[src/rtl/regfile_writeback.sv]
// regfile_writeback: write-side driver for the register bank.
// Merges a single-cycle ALU result (no back-pressure) and a multi-cycle
// load result (valid/ready) onto one registered write port. Loads that lose
// arbitration wait in a small FIFO; a busy scoreboard tracks outstanding loads.
// Optional build macro: WB_HAZARD_CHECK_EN enables the sticky WAW flag haz_err.
module regfile_writeback #(
  parameter int DW    = 8,
  parameter int AW    = 3,
  parameter int DEPTH = 2   // load FIFO depth, 1..4
) (
  input  logic              clk,
  input  logic              rst,          // synchronous, active low
  input  logic              alu_we,
  input  logic [AW-1:0]     alu_wa,
  input  logic [DW-1:0]     alu_wd,
  input  logic              ld_valid,
  output logic              ld_ready,
  input  logic [AW-1:0]     ld_wa,
  input  logic [DW-1:0]     ld_wd,
  input  logic              ld_issue,
  input  logic [AW-1:0]     ld_issue_rd,
  output logic              we3,
  output logic [AW-1:0]     wa3,
  output logic [DW-1:0]     wd3,
  output logic [2**AW-1:0]  busy,
  output logic [2:0]        fifo_count,
  output logic              haz_err
);

  localparam int NREG = 2**AW;

  // FIFO storage is always four slots deep so the 2-bit pointers index it
  // exactly; only the first DEPTH slots are ever used.
  logic [AW-1:0]   r_fifo_wa [4];
  logic [DW-1:0]   r_fifo_wd [4];
  logic [1:0]      r_rd_ptr, r_wr_ptr;
  logic [2:0]      r_count;

  logic            r_we3;
  logic [AW-1:0]   r_wa3;
  logic [DW-1:0]   r_wd3;
  logic [NREG-1:0] r_busy;

  logic            w_ld_acc, w_alu_sel, w_fifo_nempty;
  logic            w_pop, w_byp, w_push;
  logic            w_win;
  logic [AW-1:0]   w_win_wa;
  logic [DW-1:0]   w_win_wd;
  logic            w_ld_win;
  logic [NREG-1:0] w_set, w_clr;
  logic [1:0]      w_rd_ptr_nxt, w_wr_ptr_nxt;

  // Ready is derived only from the registered count: a pop in the same
  // cycle does not make room for an extra load.
  assign ld_ready      = (r_count < 3'(DEPTH));
  assign w_ld_acc      = ld_valid & ld_ready;
  assign w_alu_sel     = alu_we & (alu_wa != '0);
  assign w_fifo_nempty = (r_count != 3'd0);

  // Priority: ALU, then FIFO head, then bypass of an incoming load.
  assign w_pop  = ~w_alu_sel & w_fifo_nempty;
  assign w_byp  = ~w_alu_sel & ~w_fifo_nempty & w_ld_acc & (ld_wa != '0);
  // Loads to x0 are accepted and silently discarded.
  assign w_push = w_ld_acc & (ld_wa != '0) & ~w_byp;

  assign w_rd_ptr_nxt = (r_rd_ptr == 2'(DEPTH-1)) ? 2'd0 : r_rd_ptr + 2'd1;
  assign w_wr_ptr_nxt = (r_wr_ptr == 2'(DEPTH-1)) ? 2'd0 : r_wr_ptr + 2'd1;

  // Select the winner for the write port this cycle.
  always_comb begin
    w_win    = 1'b0;
    w_ld_win = 1'b0;
    w_win_wa = r_wa3;
    w_win_wd = r_wd3;
    if (w_alu_sel) begin
      w_win    = 1'b1;
      w_win_wa = alu_wa;
      w_win_wd = alu_wd;
    end else if (w_pop) begin
      w_win    = 1'b1;
      w_ld_win = 1'b1;
      w_win_wa = r_fifo_wa[r_rd_ptr];
      w_win_wd = r_fifo_wd[r_rd_ptr];
    end else if (w_byp) begin
      w_win    = 1'b1;
      w_ld_win = 1'b1;
      w_win_wa = ld_wa;
      w_win_wd = ld_wd;
    end
  end

  // Scoreboard set/clear masks; x0 is never tracked.
  always_comb begin
    w_set = '0;
    w_clr = '0;
    if (ld_issue && ld_issue_rd != '0) w_set = NREG'(1) << ld_issue_rd;
    if (w_ld_win)                      w_clr = NREG'(1) << w_win_wa;
  end

  // FIFO payload storage; contents need no reset since count gates them.
  always_ff @(posedge clk) begin
    if (w_push) begin
      r_fifo_wa[r_wr_ptr] <= ld_wa;
      r_fifo_wd[r_wr_ptr] <= ld_wd;
    end
  end

  // FIFO pointers and occupancy.
  always_ff @(posedge clk) begin
    if (!rst) begin
      r_rd_ptr <= 2'd0;
      r_wr_ptr <= 2'd0;
      r_count  <= 3'd0;
    end else begin
      if (w_pop)  r_rd_ptr <= w_rd_ptr_nxt;
      if (w_push) r_wr_ptr <= w_wr_ptr_nxt;
      case ({w_push, w_pop})
        2'b10:   r_count <= r_count + 3'd1;
        2'b01:   r_count <= r_count - 3'd1;
        default: r_count <= r_count;
      endcase
    end
  end

  // Registered write port: a winner shows for exactly one cycle; address
  // and data hold when idle.
  always_ff @(posedge clk) begin
    if (!rst) begin
      r_we3 <= 1'b0;
      r_wa3 <= '0;
      r_wd3 <= '0;
    end else begin
      r_we3 <= w_win;
      if (w_win) begin
        r_wa3 <= w_win_wa;
        r_wd3 <= w_win_wd;
      end
    end
  end

  // Busy scoreboard: set beats clear on the same register; bit 0 stays low.
  always_ff @(posedge clk) begin
    if (!rst) r_busy <= '0;
    else      r_busy <= ((r_busy & ~w_clr) | w_set) & ~NREG'(1);
  end

`ifdef WB_HAZARD_CHECK_EN
  logic r_haz_err;

  // Sticky WAW flag: ALU writes a register that still has a load in flight.
  always_ff @(posedge clk) begin
    if (!rst)                             r_haz_err <= 1'b0;
    else if (w_alu_sel && r_busy[alu_wa]) r_haz_err <= 1'b1;
  end

  assign haz_err = r_haz_err;
`else
  assign haz_err = 1'b0;
`endif

  assign we3        = r_we3;
  assign wa3        = r_wa3;
  assign wd3        = r_wd3;
  assign busy       = r_busy;
  assign fifo_count = r_count;

endmodule

[config.mk]
export PLATFORM = ihp-sg13g2
export DESIGN_NAME = regfile_writeback
export DESIGN_NICKNAME = d
export VERILOG_FILES = /design/src/rtl/regfile_writeback.sv
export SDC_FILE = /design/constraint.sdc
export NUM_CORES = 1
export LEC_CHECK = 0
export BUFFER_PORTS_ARGS = -buffer_cell sg13g2_buf_2
export CORE_MARGIN = 35
export CORE_UTILIZATION = 61
export CTS_CLUSTER_SIZE = 4
export DETAILED_ROUTE_END_ITERATION = 12
export HOLD_SLACK_MARGIN = 0.08
export PLACE_DENSITY_LB_ADDON = 0.05
export SLEW_MARGIN = 20
export SYNTH_ARGS = -nofsm -noshare
export SYNTH_HDL_FRONTEND = slang
export SYNTH_SLANG_ARGS = --single-unit
[constraint.sdc]
create_clock -name clk -period 3.7 [get_ports clk]
set_input_delay 0.37 -clock clk [delete_from_list [all_inputs] [get_ports clk]]
set_output_delay 0.37 -clock clk [all_outputs]
set_load 0.02 [all_outputs]
[ihp-sg13g2_excerpts/config.mk]
# Some lines of ihp-sg13g2/config.mk
# A value set with ?= is a default, which the design's own settings replace.
export DONT_USE_CELLS += \
sg13g2_lgcp_1 \
sg13g2_sighold \
sg13g2_slgcp_1 \
sg13g2_dfrbp_2
export MIN_ROUTING_LAYER    ?= Metal2
export MAX_ROUTING_LAYER    ?= Metal5
[ihp-sg13g2_excerpts/tech.lef]
# Some lines of ihp-sg13g2/lef/sg13g2_tech.lef
LAYER Metal2
  TYPE ROUTING ;
  DIRECTION VERTICAL ;
  PITCH 0.48 ;
  WIDTH 0.20 ;
END Metal2
LAYER Metal3
  TYPE ROUTING ;
  DIRECTION HORIZONTAL ;
  PITCH 0.42 ;
  WIDTH 0.20 ;
END Metal3
LAYER Metal4
  TYPE ROUTING ;
  DIRECTION VERTICAL ;
  PITCH 0.48 ;
  WIDTH 0.20 ;
END Metal4
LAYER Metal5
  TYPE ROUTING ;
  DIRECTION HORIZONTAL ;
  PITCH 0.42 ;
  WIDTH 0.20 ;
END Metal5
# Some lines of ihp-sg13g2/lef/sg13g2_stdcell.lef
SITE CoreSite
  CLASS CORE ;
  SIZE 0.48 BY 3.78 ;
END CoreSite
[ihp-sg13g2_excerpts/setRC.tcl]
# Some lines of ihp-sg13g2/setRC.tcl
# Resistance in kohm and capacitance in pF, per um of wire. Final timing uses extracted values instead.
set_layer_rc -layer Metal2 -resistance 2.53519E-03 -capacitance 1.69121E-04
set_layer_rc -layer Metal3 -resistance 1.54329E-03 -capacitance 1.82832E-04
set_layer_rc -layer Metal4 -resistance 6.31424E-04 -capacitance 1.66454E-04
set_layer_rc -layer Metal5 -resistance 6.84051E-04 -capacitance 8.57431E-05
set_wire_rc -signal -resistance 2.07259E-03 -capacitance 1.73072E-04
set_wire_rc -clock -resistance 2.48603E-03 -capacitance 1.44812E-04
[ihp-sg13g2_excerpts/cells.lib]
/* Excerpt of the cell library that the flow read, with its values unchanged. Cells: for some kinds
   of gate, the type with the most instances after synthesis of run 1. It also covers part of the
   worst setup path after synthesis of run 1. Delay tables are given for some arcs of that path, cut
   to the rows and columns near its slews and loads. Where several tables fit an arc's edges, the
   slowest sets its delay; tables that set no delay on this path are left out. Other cells,
   attributes and tables are omitted. */
/* ihp-sg13g2/lib/sg13g2_stdcell_typ_1p20V_25C.lib */
library (sg13g2_stdcell_typ_1p20V_25C) {
  delay_model : table_lookup;
  capacitive_load_unit (1,pf);
  leakage_power_unit : "1pW";
  time_unit : "1ns";
  voltage_unit : "1V";
  nom_temperature : 25;
  nom_voltage : 1.2;
  operating_conditions (sg13g2_stdcell_typ_1p20V_25C) {
    process : 1;
    temperature : 25;
    voltage : 1.2;
  }
  lu_table_template (TIMING_DELAY_7x7ds1) {
    variable_1 : input_net_transition;
    variable_2 : total_output_net_capacitance;
  }
  cell (sg13g2_buf_4) {
    area : 14.5152;
    pin (X) {
      direction : "output";
      function : "A";
      timing () {
        related_pin : "A";
        timing_sense : positive_unate;
        timing_type : combinational;
        cell_fall (TIMING_DELAY_7x7ds1) {
          index_1 ("0.0966, 0.174");
          index_2 ("0.001, 0.0936, 0.156");
          values ( \
            "0.0998451, 0.165055, 0.200625", \
            "0.124525, 0.191821, 0.227359" \
          );
        }
      }
    }
    pin (A) {
      direction : "input";
      capacitance : 0.00370215;
    }
  }
  cell (sg13g2_dfrbpq_1) {
    area : 48.9888;
    cell_leakage_power : 510.516;
    pin (Q) {
      direction : "output";
      function : "IQ";
      timing () {
        related_pin : "CLK";
        timing_sense : non_unate;
        timing_type : rising_edge;
        cell_fall (TIMING_DELAY_7x7ds1) {
          index_1 ("0.0186, 0.0966, 0.174");
          index_2 ("0.0234, 0.039, 0.0648");
          values ( \
            "0.209118, 0.243731, 0.300859", \
            "0.246853, 0.281603, 0.338701", \
            "0.272107, 0.306819, 0.363899" \
          );
        }
      }
    }
    pin (CLK) {
      direction : "input";
      capacitance : 0.00276968;
    }
    pin (D) {
      direction : "input";
      capacitance : 0.00141962;
    }
    pin (RESET_B) {
      direction : "input";
      capacitance : 0.00508666;
    }
    ff (IQ,IQN) {
      clear : "RESET_B'";
      clocked_on : "CLK";
      next_state : "D";
    }
  }
  cell (sg13g2_mux2_1) {
    area : 18.144;
    cell_leakage_power : 246.339;
    pin (X) {
      direction : "output";
      function : "(!S*A0)+(S*A1)";
      timing () {
        related_pin : "S";
        timing_sense : negative_unate;
        timing_type : combinational;
        when : "(A0 * !A1)";
        cell_fall (TIMING_DELAY_7x7ds1) {
          index_1 ("0.0186, 0.0966, 0.174");
          index_2 ("0.001, 0.0234, 0.039");
          values ( \
            "0.138607, 0.204684, 0.240811", \
            "0.171992, 0.237997, 0.274246", \
            "0.193266, 0.259153, 0.295551" \
          );
        }
      }
    }
    pin (A0) {
      direction : "input";
      capacitance : 0.00278055;
    }
    pin (A1) {
      direction : "input";
      capacitance : 0.00288461;
    }
    pin (S) {
      direction : "input";
      capacitance : 0.00505031;
    }
  }
  cell (sg13g2_nand3b_1) {
    area : 12.7008;
    pin (Y) {
      direction : "output";
      function : "!(!A_N*B*C)";
      timing () {
        related_pin : "B";
        timing_sense : negative_unate;
        timing_type : combinational;
        cell_fall (TIMING_DELAY_7x7ds1) {
          index_1 ("0.0966, 0.174, 0.3294");
          index_2 ("0.001, 0.0234, 0.039");
          values ( \
            "0.0810279, 0.225939, 0.319727", \
            "0.0980159, 0.25704, 0.352557", \
            "0.121287, 0.31072, 0.413477" \
          );
        }
      }
    }
    pin (A_N) {
      direction : "input";
      capacitance : 0.00222256;
    }
    pin (B) {
      direction : "input";
      capacitance : 0.00297309;
    }
    pin (C) {
      direction : "input";
      capacitance : 0.00298984;
    }
  }
  cell (sg13g2_nor2b_2) {
    area : 12.7008;
    pin (Y) {
      direction : "output";
      function : "!(A+!B_N)";
      timing () {
        related_pin : "B_N";
        timing_sense : positive_unate;
        timing_type : combinational;
        cell_rise (TIMING_DELAY_7x7ds1) {
          index_1 ("0.0186, 0.0966");
          index_2 ("0.001, 0.0468");
          values ( \
            "0.0785573, 0.213982", \
            "0.116584, 0.252127" \
          );
        }
      }
    }
    pin (A) {
      direction : "input";
      capacitance : 0.00567165;
    }
    pin (B_N) {
      direction : "input";
      capacitance : 0.00268047;
    }
  }
  cell (sg13g2_o21ai_1) {
    area : 9.072;
    cell_leakage_power : 126.64;
    pin (Y) {
      direction : "output";
      function : "!((A1+A2)*B1)";
    }
    pin (A1) {
      direction : "input";
      capacitance : 0.00337155;
    }
    pin (A2) {
      direction : "input";
      capacitance : 0.0033406;
    }
    pin (B1) {
      direction : "input";
      capacitance : 0.00320963;
    }
  }
}
Use of the excerpt's cells after synthesis of run 1
{ "synth_cell_usage": {"columns": ["cell_type", "count", "total_area_um2"], "rows": [
  ["dfrbpq_1", 72, 3527.2],
  ["mux2_1", 45, 816.5],
  ["o21ai_1", 26, 235.9],
  ["buf_4", 2, 29.0],
  ["nand3b_1", 1, 12.7],
  ["nor2b_2", 1, 12.7],
  ["types not in the excerpt (29)", 155, 1826.9],
  ["total", 302, 6460.9]
]} }

Cell delays on the worst setup path before layout of run 1
No wires, ideal clock.
{ "synth_launch": {"path_kind": "reg-to-reg", "launch_clock_arrival_ns": 0.0000} }
{ "synth_path_arcs": {"columns": ["cell_type", "arc", "edges", "in_slew_ns", "output_load_pF", "arc_delay_ns"], "rows": [
  ["dfrbpq_1", "CLK->Q", "rise->fall", 0.0000, 0.0465, 0.2514],
  ["nor2_2", "A->Y", "fall->rise", 0.1476, 0.0381, 0.1977],
  ["nand3b_1", "B->Y", "rise->fall", 0.1822, 0.0066, 0.1395],
  ["buf_4", "A->X", "fall->fall", 0.0988, 0.0279, 0.1195],
  ["nor3_2", "B->Y", "fall->rise", 0.0383, 0.0053, 0.0903],
  ["nor2b_2", "B_N->Y", "rise->rise", 0.0764, 0.0138, 0.1446],
  ["buf_8", "A->X", "rise->rise", 0.0815, 0.0510, 0.1062],
  ["mux2_1", "S->X", "rise->fall", 0.0410, 0.0014, 0.1494]
]} }
{ "synth_path_end": {"arrival_time_ns": 1.1987, "t_required_ns": 3.5784, "path_slack_ns": 2.3797} }

==> out/metrics.yaml, run 1 <==
status: "complete, but fails checks"
violations: "max-fanout violations"
post-place-cells: 428
hold_path.class: "primary input to flop"
yosys-top-cells-area: "dfrbpq_1 55%, mux2_1 13%, mux4_1 6.5%"
grt_max_degree: 17
synth_top_area_frac: 0.546
clkLatencyLatePin_ns: 0.34
cp.required_ns: 3.92
p_leak_nw: 191
die_area_um2: 29900
crit_arrival_ns: 1.91
cts.htree.levels: 4
hpwl_mm: 9.97
power_frac_seq: 0.603
clock_path_buffers: 2
worstMarginPinSlew_ns: 0.405
cts.clk_slew.worst_paths_ns: 0.03
cts.sinks: 72
drc: 0
avgRoutedWirePerCell_um: 28.2
power_frac_comb: 0.136
syn_area_um2: 6460
postLayoutSetupSlackWorst_ns: 2.00
cp-start-kind: "flop"
finalClockSkew_ns: 0.00413
slew_viol_final: 0
seqCellArea_um2: 3530
yosysWarnings: 1
sw_frac_of_total: 0.189
tap_cells: 0
critical_path.cell_chain: "nor2_2, nand3b_1, nor2_1, nand3_1, buf_1, mux2_1"
track_usage: 0.0582
cts_resized: 0
maxCapViolCount: 0
final_nets: 477
worst_path_largest_cell_delay_ns: 0.37
vdd_ir_drop_max_mv: 7.16
grt_antenna_before_repair: 0
area_growth_pct: 21.0
rsz0062_at_grt: "false"
die_height_um: 173
postSynthCellCount: 302
num_vias: 2650
finalCriticalPeriod_ns: 1.70
grt-busiest-layer: "Metal2"
cp_max_fo: 8
cts_setup_buffers: 0
setup_viol: 0
crit_family: "simple AND/OR/NAND/NOR gates"
numCtsBuffers: 17
pwr-share-clk: 0.261
syn_avg_cell_area_um2: 21.4
nFillCells: 408
synth_flop_cell: "dfrbpq_1"
p_int_mw: 1.70
core-area_um2: 10100
drive_gt1_frac: 0.181
clock.fmax_mhz: 590
yosysTopAreaCell: "dfrbpq_1"
fin_crit_sh: 0.458
antenna_left: 0
die-width_um: 173
cts_tree: "done"
rows: 26
cts_hold_buf: 0
place_congestion: 0.507
dp_slack_ns: 1.90
use_metal3: 0.0927
grt_use_metal2: 0.146
max-slew-margin-rel: 0.839
globalRouteOverflowTotal: 0
fin_cells: 453
first_pass_iters: 4
finalHoldViolCount: 0
power_density_nw_per_um2: 268
p_switching_mw: 0.395
yosysSeqAreaShare: 0.546
drt-total-wl_mm: 12.8
setup_tns_ns: 0
portBuffers: 52
end_kind: "flop"
yosys_register_bits: 72
multiInputGateArea_um2: 2650
grt_pass1_vias: 2828
via_per_inst: 5.85
pin_count: 55
path_buf_inv: 1
drt-initial-drc-count: 131
cp_slowest_cell: "nand3_1"
ys_types: 35
drv_fanout: 1
path_class: "flop to flop"
cts_root_buf: "buf_4"
use_metal4: 0
initial_core_util: 0.640
diodes: 0
grt_pass1_wl_mm: 19.6
[tightest hold or removal path, delay by kind of cell]
family | cells | cell delay (ns)
compound gates | 2 | 0.08
buf+inv | 1 | 0.08
[area by class of cell]
cell class,count,share of cell area
Inverter,12,0.00835
Clock inverter,8,0.00557
Timing Repair Buffer,70,0.0770
Tie cell,74,0.0687
Multi-Input combinational cell,200,0.339
Sequential cell,72,0.451
Clock buffer,17,0.0501
[cell usage in the layout (no fill, tap or decap), drive strengths merged, types with 2 or more instances in the layout]
master,synthesis,layout
o21ai,26,26
nor2b,3,3
xnor2,2,2
and2,13,13
nand3,5,5
a21oi,18,18
buf,16,87
dfrbpq,72,72
inv,12,20
tielo,1,2
and3,2,2
nand2,9,9
or3,9,9
a22oi,5,5
nor2,24,24
tiehi,1,72
or2,2,2
mux4,11,11
mux2,45,45
nand2b,4,4
nor3,8,8
a221oi,8,8
nor4,2,2
[cell families after synthesis]
| logic type | after synthesis | share of synthesized area |
|---|---|---|
| AO/OA/AOI/OAI | 58 | 0.0910 |
| multiplexers | 56 | 0.191 |
| other | 2 | 0.00225 |
| buffers and inverters | 28 | 0.0413 |
| flip-flops | 72 | 0.546 |
| XOR/XNOR | 3 | 0.00674 |
| AND/OR/NAND/NOR | 83 | 0.122 |
[cell usage after synthesis, types with 3 or more instances]
library cell and number:
mux2_1 45, nor3_1 5, o21ai_1 26, and2_1 13
nand2_1 9, buf_2 3, a21oi_1 17, buf_8 4
nor2_1 22, dfrbpq_1 72, or3_1 3, or3_2 6
mux4_1 11, inv_1 12, nand3_1 5, a22oi_1 5
nand2b_1 4, nor3_2 3, a221oi_1 8, buf_1 7
[power groups by stage]
stage | combinational [mW] | clock (mW) | sequential [mW]
floorplan | 0.203 | 0 | 1.27
global route | 0.310 | 0.588 | 1.27
CTS | 0.284 | 0.555 | 1.26
detailed placement | 0.281 | 0 | 1.27
finish | 0.284 | 0.547 | 1.26
global placement | 0.275 | 0 | 1.27
[metrics by stage]
stage | utilization | hold WS (ns) | area, µm² | total power, mW
after global placement | 0.731 | 0.261 | 7380 | 1.54
after floorplan | - | 0.251 | 6980 | 1.47
after detailed placement | 0.731 | 0.268 | 7380 | 1.55
after CTS | 0.775 | 0.212 | 7820 | 2.10
final | 0.775 | 0.228 | 7820 | 2.09
after global routing | 0.775 | 0.211 | 7820 | 2.17
[sequential cells by signal, summed over array words and instances (netlist names), named ones only]
register and flops:
busy 7, fifo_count 3, r_fifo_wa 12, r_fifo_wd 32, r_rd_ptr 2, r_wr_ptr 2
wa3 3, wd3 8, we3 1
[metal layers]
layer / share of wire / wire length, µm / vias to the layer above
Metal1: - / - / 1375
Metal2: 0.54 / 6940 / 1206
Metal3: 0.43 / 5490 / 67
Metal4: 0.026 / 333 / 2
Metal5: 0.00094 / 12 / -
[worst paths after layout]
check                 from               to  slack (ns)  depth (start not counted)
min reg2reg    r_rd_ptr[1]             flop        0.28                          2
max          fifo_count[1]  r_fifo_wa[3][1]        2.00                          6
min                    rst           wd3[1]        0.23                          3
max reg2reg  fifo_count[1]  r_fifo_wa[3][1]        2.00                          6
No activity file was read; power rests on OpenSTA's default activity.
==> inputs of run 2 (changes only) <==
Settings changed: CORE_UTILIZATION 61 to 57.
Clock period 3.7 ns to 1.7 ns, I/O delays scaled along.
==> run 2 against run 1 <==
The flow still finishes with violations (max-fanout violations). Global-route usage down 0.18 points. Sequential share of layout area down 1.8 points. Final cell count up 4.4%. Critical endpoint is now r_fifo_wa[0][2]. Largest cell class unchanged.
==> out/metrics.yaml, run 2 (synthesis gave the netlist of run 1 again) <==
status: "complete, but fails checks"
violations: "max-fanout violations"
die_area_um2: 31100
grt_max_degree: 17
finalClockSkew_ns: 0.00598
clock_path_buffers: 2
finalCriticalPeriod_ns: 1.51
grt_pass1_vias: 2808
place_congestion: 0.489
drt-total-wl_mm: 12.8
vdd_ir_drop_max_mv: 3.88
cts.htree.levels: 4
grt_pass1_wl_mm: 19.3
slew_viol_final: 0
crit_arrival_ns: 1.73
num_vias: 2676
clock.fmax_mhz: 661
numCtsBuffers: 17
power_density_nw_per_um2: 561
drv_fanout: 1
rows: 27
cp.required_ns: 1.92
hpwl_mm: 9.94
antenna_left: 0
area_growth_pct: 26.1
fin_crit_sh: 0.890
p_leak_nw: 220
diodes: 0
cts_tree: "done"
cp-start-kind: "flop"
maxCapViolCount: 0
die-width_um: 176
cts.sinks: 72
largest_reg_flops: 32
tap_cells: 0
cts_root_buf: "buf_4"
drc: 0
drt-initial-drc-count: 163
die_height_um: 176
mostFrequentLayoutCells: "72 x dfrbpq_1, 72 x tiehi, 55 x buf_2"
final_nets: 497
pin_count: 55
max-slew-margin-rel: 0.870
cts_setup_buffers: 0
grt_antenna_before_repair: 0
cts_hold_buf: 16
setup_tns_ns: 0
via_per_inst: 5.66
first_pass_iters: 4
drive_gt1_frac: 0.184
clkLatencyLatePin_ns: 0.33
hold_path.class: "primary input to flop"
cp_max_fo: 8
initial_core_util: 0.597
setup_viol: 0
regMostFlops: "r_fifo_wd"
cts.clk_slew.worst_paths_ns: 0.03
end_kind: "flop"
rsz0062_at_grt: "false"
total_power_mw: 4.57
worstMarginPinSlew_ns: 0.325
core-area_um2: 10800
rrSetupSlack_ns: 0.19
avgRoutedWirePerCell_um: 27.0
finalHoldViolCount: 0
path_class: "flop to flop"
portBuffers: 52
nFillCells: 462
globalRouteOverflowTotal: 0
track_usage: 0.0564
cts_resized: 0
run 2: stage by stage:
stage	hold WS, ns	std cells	utilization	area, µm²	setup WS, ns
after floorplan	0.251	374	-	6980	0.380
after global placement	0.264	432	0.688	7450	0.247
after detailed placement	0.264	432	0.688	7450	0.193
after CTS	0.0832	473	0.753	8150	0.170
after global routing	0.0842	473	0.753	8150	0.0464
final	0.103	473	0.753	8150	0.187
run 2: final timing paths:
path                                     from              end  cells past startpoint
worst min register to register    r_rd_ptr[1]      r_rd_ptr[1]                      2
worst min-delay path                 ld_wa[0]  r_fifo_wa[3][0]                      2
worst max-delay path            fifo_count[1]  r_fifo_wa[0][2]                      7
worst max register to register  fifo_count[1]  r_fifo_wa[0][2]                      7
run 2: final cells by class:
type	instances	area, µm²	area share
Tie cell	74	537	0.0659
Inverter	12	65.3	0.00802
Multi-Input combinational cell	200	2650	0.326
Timing Repair Buffer	90	931	0.114
Clock buffer	17	392	0.0481
Sequential cell	72	3530	0.433
Clock inverter	8	43.5	0.00534
run 2: per-layer routing:
| metal | part of all wire | global-route usage | wire (µm) |
|---|---|---|---|
| Metal5 | 0 | 0 | 0 |
| Metal4 | 0.016 | 0 | 198 |
| Metal2 | 0.55 | 0.141 | 6980 |
| Metal3 | 0.44 | 0.0902 | 5580 |
run 2: critical path: stages (launching register included):
cell and delay (ns):
dfrbpq_1 0.25, nor2_2 0.17, nand3b_1 0.14, buf_1 0.12, nor3_2 0.11, nor2b_2 0.26, buf_2 0.18, mux2_1 0.17
run 2: power by group:
part | internal [mW] | total [mW] | switching (mW)
Combinational | 0.355 | 0.649 | 0.294
Sequential | 2.64 | 2.74 | 0.0987
Clock | 0.723 | 1.18 | 0.457
Total | 3.72 | 4.57 | 0.850
